### config.mk
export PLATFORM = asap7
export DESIGN_NAME = gcd_unit
export DESIGN_NICKNAME = d
export VERILOG_FILES = /design/src/rtl/gcd_pkg.sv /design/src/rtl/gcd_step.sv /design/src/rtl/gcd_unit.sv
export SDC_FILE = /design/constraint.sdc
export NUM_CORES = 1
export LEC_CHECK = 0
export BUFFER_PORTS_ARGS = -buffer_cell BUFx2_ASAP7_75t_R
export CAP_MARGIN = 15
export CORE_MARGIN = 1
export CORE_UTILIZATION = 50
export CORNER = TC
export CTS_CLUSTER_SIZE = 16
export DETAILED_ROUTE_END_ITERATION = 6
export PLACE_DENSITY = 0.7
export REMOVE_ABC_BUFFERS = 1
export SLEW_MARGIN = 20
export SYNTH_ARGS = -nofsm -noshare
export SYNTH_HDL_FRONTEND = slang
export SYNTH_SLANG_ARGS = --single-unit
### constraint.sdc
# times in ps, capacitances in fF
create_clock -name clk -period 1210 [get_ports clk]
set_input_delay 121 -clock clk [delete_from_list [all_inputs] [get_ports clk]]
set_output_delay 121 -clock clk [all_outputs]
set_load 10 [all_outputs]
### src/rtl/gcd_pkg.sv
// Shared types and constants for the subtractive GCD engine.
package gcd_pkg;

  localparam int unsigned GCD_DEFAULT_WIDTH = 16;

  typedef enum logic [1:0] {
    StIdle,
    StRun,
    StDone
  } gcd_state_t;

endpackage

### src/rtl/gcd_step.sv
// One combinational evaluation of the subtractive GCD recurrence.
// Terminates when the operands match or either is zero; otherwise the
// smaller operand is subtracted from the larger, so no underflow occurs.
module gcd_step
  import gcd_pkg::*;
#(
  parameter int unsigned WIDTH = GCD_DEFAULT_WIDTH
) (
  input  logic [WIDTH-1:0] ra,
  input  logic [WIDTH-1:0] rb,
  output logic [WIDTH-1:0] ra_next,
  output logic [WIDTH-1:0] rb_next,
  output logic             term,
  output logic [WIDTH-1:0] result,
  output logic             zero,
  output logic             step
);

  // Priority: terminate, then reduce ra, then reduce rb.
  always_comb begin
    ra_next = ra;
    rb_next = rb;
    term    = 1'b0;
    step    = 1'b0;
    result  = (ra == '0) ? rb : ra;
    zero    = (ra == '0) && (rb == '0);
    if ((ra == rb) || (ra == '0) || (rb == '0)) begin
      term = 1'b1;
    end else if (ra > rb) begin
      ra_next = ra - rb;
      step    = 1'b1;
    end else begin
      rb_next = rb - ra;
      step    = 1'b1;
    end
  end

endmodule

### src/rtl/gcd_unit.sv
// Iterative subtractive GCD with valid/ready handshakes on both sides.
// Optional feature macro: GCD_STEPS_EN adds the out_steps port and a
// subtraction-step counter.
module gcd_unit
  import gcd_pkg::*;
#(
  parameter int unsigned WIDTH = GCD_DEFAULT_WIDTH
) (
  input  logic             clk,
  input  logic             rst,
  input  logic             in_valid,
  output logic             in_ready,
  input  logic [WIDTH-1:0] in_a,
  input  logic [WIDTH-1:0] in_b,
  output logic             out_valid,
  input  logic             out_ready,
  output logic [WIDTH-1:0] out_gcd,
  output logic             out_zero
`ifdef GCD_STEPS_EN
  ,
  output logic [WIDTH-1:0] out_steps
`endif
);

  gcd_state_t       state_q, state_d;
  logic [WIDTH-1:0] ra_q, rb_q;
  logic [WIDTH-1:0] gcd_q;
  logic             zero_q;

  logic [WIDTH-1:0] ra_next, rb_next, step_result;
  logic             step_term, step_zero, step_inc;

`ifdef GCD_STEPS_EN
  logic [WIDTH-1:0] steps_q;
  logic [WIDTH-1:0] steps_out_q;
`endif

  gcd_step #(
    .WIDTH (WIDTH)
  ) u_step (
    .ra      (ra_q),
    .rb      (rb_q),
    .ra_next (ra_next),
    .rb_next (rb_next),
    .term    (step_term),
    .result  (step_result),
    .zero    (step_zero),
    .step    (step_inc)
  );

  // Next-state logic; acceptance only from IDLE, no DONE->accept bypass.
  always_comb begin
    state_d = state_q;
    unique case (state_q)
      StIdle:  if (in_valid) state_d = StRun;
      StRun:   if (step_term) state_d = StDone;
      StDone:  if (out_ready) state_d = StIdle;
      default: state_d = StIdle;
    endcase
  end

  // State, operand, result and counter registers with synchronous reset.
  always_ff @(posedge clk) begin
    if (rst) begin
      state_q <= StIdle;
      ra_q    <= '0;
      rb_q    <= '0;
      gcd_q   <= '0;
      zero_q  <= 1'b0;
`ifdef GCD_STEPS_EN
      steps_q     <= '0;
      steps_out_q <= '0;
`endif
    end else begin
      state_q <= state_d;
      unique case (state_q)
        StIdle: begin
          if (in_valid) begin
            ra_q <= in_a;
            rb_q <= in_b;
`ifdef GCD_STEPS_EN
            steps_q <= '0;
`endif
          end
        end
        StRun: begin
          if (step_inc) begin
            ra_q <= ra_next;
            rb_q <= rb_next;
`ifdef GCD_STEPS_EN
            steps_q <= steps_q + WIDTH'(1);
`endif
          end
          if (step_term) begin
            gcd_q  <= step_result;
            zero_q <= step_zero;
`ifdef GCD_STEPS_EN
            steps_out_q <= steps_q;
`endif
          end
        end
        StDone: begin
`ifdef GCD_STEPS_EN
          // Step count reads zero again once back in IDLE.
          if (out_ready) steps_out_q <= '0;
`endif
        end
        default: ;
      endcase
    end
  end

  // Reset overrides in_ready so it is low during the reset cycle.
  always_comb begin
    in_ready  = (state_q == StIdle) && !rst;
    out_valid = (state_q == StDone);
    out_gcd   = gcd_q;
    out_zero  = zero_q;
`ifdef GCD_STEPS_EN
    out_steps = steps_out_q;
`endif
  end

endmodule

==> out/results.ini <==
[timing]
finalSetupTns_ps = 0
worst-slew-pin-transition_ps = 195
slew_violations = 0
max-slew-margin-rel = 0.391
min_period_over_period = 0.428
setup_viol = 0
rsz0062_at_grt = no
max_freq_mhz = 1930
min_period_ps = 517
hold_violations = 0
clock_skew_ps = 5.53

[synthesis]
seq_area_frac_synth = 0.205
synthArstFlopShare = 0
yosysWarnings = 1
syn-cell-area_um2 = 72.7
synth_top_cells_by_count = 56 x INVx1, 51 x DFFHQNx1, 47 x OA211x2, 42 x NAND2x1, 35 x BUFx2
syn_avg_cell_area_um2 = 0.126
synth_top_cell_area_share = 0.205
synthDistinctLibCells = 43
synth-seq-cells = 51
yosysMostFrequentCell = INVx1
synth_ff_type = DFFHQNx1
synthTopCellsByArea = DFFHQNx1 20%, AOI211x1 7.7%, OA211x2 7.5%
netlist_instances = 576
yosysTopAreaCell = DFFHQNx1

[clock_network]
cts.repair.resized = 0
cts-root-buf = BUFx4
post-cts-setup-buffer-count = 0
clkLatencyLatePin_ps = 64
clk_pin_slew_ps = 32
cts.sinks = 51
clk_path_buf_depth = 2
cts_buffers = 5
cts_tree = built
cts_hold_buf = 0
htree_levels = 2

[detailed_routing]
wirelength_mm = 1.92
via_per_inst = 8.85
vias = 6006
remaining_drc_errors = 0
antenna_left = 0
dr.pass1.iters = 4
drt-wirelength-per-cell_um = 2.83
initialDrtViolationCount = 136

[hold_path]
hold_class = reg2reg
worstHoldStart = out_gcd[11]$_SDFFE_PP0P_
hold_path_end = out_gcd[11]$_SDFFE_PP0P_
hold_path_depth = 1

[power_and_ir_drop]
power.switching_mw = 0.276
peakVddDrop_v = 0.00160
power_mw = 0.553
p_leak_nw = 57.3
comb_power_share = 0.727
powerDensity_mw_per_mm2 = 7240
power_frac_clock = 0.067
p_int_mw = 0.277
switching_share = 0.499
seqPwrFrac = 0.207

[place]
dpl.hpwl_mm = 1.46
io_buffers = 54
place.gp.congestion = 0.706

[cells_and_area]
drive_above_1_share = 0.367
fill_cells = 777
antenna_cells = 0
synthToLayoutAreaGrowth_pct = 5.07
layout.nets = 628

[floorplan]
die_x_um = 14.1
ios = 55
initial_core_util = 0.510
die-area_um2 = 198
core_area_um2 = 142
core.rowCount = 44
die_h_um = 14.1

[global_route]
grt_usage = 0.117
first_global_vias = 5375
grt_max_degree = 38
grt_pass1_wl_mm = 2.89
overflow = 0

[critical_path]
critPathArrivalTime_ps = 396
critPathLaunchType = primary input
cp.required_ps = 1089
path_cells = BUFx2, BUFx3, INVx1, AND3x1, BUFx2
rr_worst_depth = 6
worstSetupPathType = in2out
cpMostUsedCell = BUFx2
rrSetupSlack_ps = 710
reg2reg_to = ra_q[1]$_SDFFE_PP0P_
reg2reg_from = state_q[0]$_SDFFE_PP0P_
slowest_delay_ps = 106
slowest_stage = INVx1
crit_fanout = 37
cp-end-kind = output pin

[run]
maxCapViolCount = 0

[status]
outcome = finished clean

-- logic make-up (layout without fill, tap and decap cells) --
logic type / Yosys count / in the layout / synth area share
flip-flops: 51 / 51 / 0.205
buffers and inverters: 105 / 120 / 0.0913
AO/OA/AOI/OAI: 229 / 229 / 0.430
XOR/XNOR: 29 / 29 / 0.0646
adder cells (fa/ha/maj): 4 / 4 / 0.00923
AND/OR/NAND/NOR: 158 / 158 / 0.200
-- stage by stage --
step	cell area, um2	cells	hold WS (ps)	worst slack (ps)	utilization
finish	76.4	679	57.4	693	0.536
CTS	76.4	679	58.2	706	0.536
floorplan	68.5	527	55.8	770	-
global placement	75.2	671	58.1	705	0.528
detailed placement	75.2	671	58.0	708	0.528
global route	76.4	679	60.1	689	0.536
-- state kept, by name, summed over array words and instances (netlist names) --
signal / cells
out_gcd: 16
out_zero: 1
rb_q: 16
ra_q: 16
state_q: 2
-- per-layer routing --
layer | up-vias | wire [um] | track usage
M4 | 61 | 249 | 0.0389
M2 | 3246 | 694 | 0.267
M6 | 0 | 2 | 0
M3 | 511 | 925 | 0.238
M1 | 2184 | - | -
M7 | - | 0 | 0
M5 | 4 | 50 | 0.0232
-- cell usage in the layout, fill, tap and decap left out, types with 2 or more instances in the layout --
cell / netlist / final
NAND3x1: 2 / 2
AO221x1: 15 / 15
AOI221x1: 10 / 10
DFFHQNx1: 51 / 51
OR2x2: 6 / 6
AO31x2: 8 / 8
XOR2x2: 7 / 7
XNOR2x2: 19 / 19
XNOR2x1: 3 / 3
AO22x1: 21 / 21
AO211x2: 4 / 4
AND3x1: 21 / 21
OA31x2: 5 / 5
BUFx3: 5 / 2
OA222x2: 2 / 2
BUFx2: 35 / 54
AO21x1: 32 / 32
MAJx2: 2 / 2
AND4x2: 3 / 3
AND5x1: 5 / 5
OR3x1: 10 / 10
AOI211x1: 32 / 32
AOI21x1: 8 / 8
AO32x1: 19 / 19
OAI21x1: 6 / 6
OR4x1: 7 / 7
BUFx4: 0 / 5
AND2x2: 30 / 30
NOR2x1: 19 / 19
FAx1: 2 / 2
NAND2x1: 42 / 42
OA21x2: 15 / 15
OA211x2: 47 / 47
AND4x1: 11 / 11
INVx1: 56 / 56
-- worst max-delay path by stage --
stage / start / end
6_report: rst / in_ready
5_1_grt: rst / in_ready
4_1_cts: rst / in_ready
3_5_place_dp: rst / in_ready
3_3_place_gp: rst / in_ready
2_1_floorplan: state_q[0]$_SDFFE_PP0P_ / ra_q[1]$_SDFFE_PP0P_
-- area by class of cell --
type	count	area (um2)	share of cell area
clock buffers	6	0.948	0.0124
repair buffers	56	4.11	0.0538
multi-input cells	420	51.2	0.670
flip-flops and latches	51	14.9	0.195
well taps	88	2.57	0.0336
inverters	56	2.45	0.0321
clock inverters	2	0.248	0.00324
-- power by group through the flow --
stage                     Clock [mW]  Sequential, mW  Combinational, mW
after floorplan                    0           0.107              0.341
after global placement             0           0.115              0.392
after detailed placement           0           0.116              0.394
after CTS                     0.0367           0.113              0.395
after global routing          0.0382           0.115              0.413
final                         0.0369           0.114              0.402
-- worst max-delay path, delay by kind of cell --
kind	cells	cell delay (ps)
buffers and inverters	4	215
AND/OR/NAND/NOR	1	39
(Power assumes the default switching activity.)
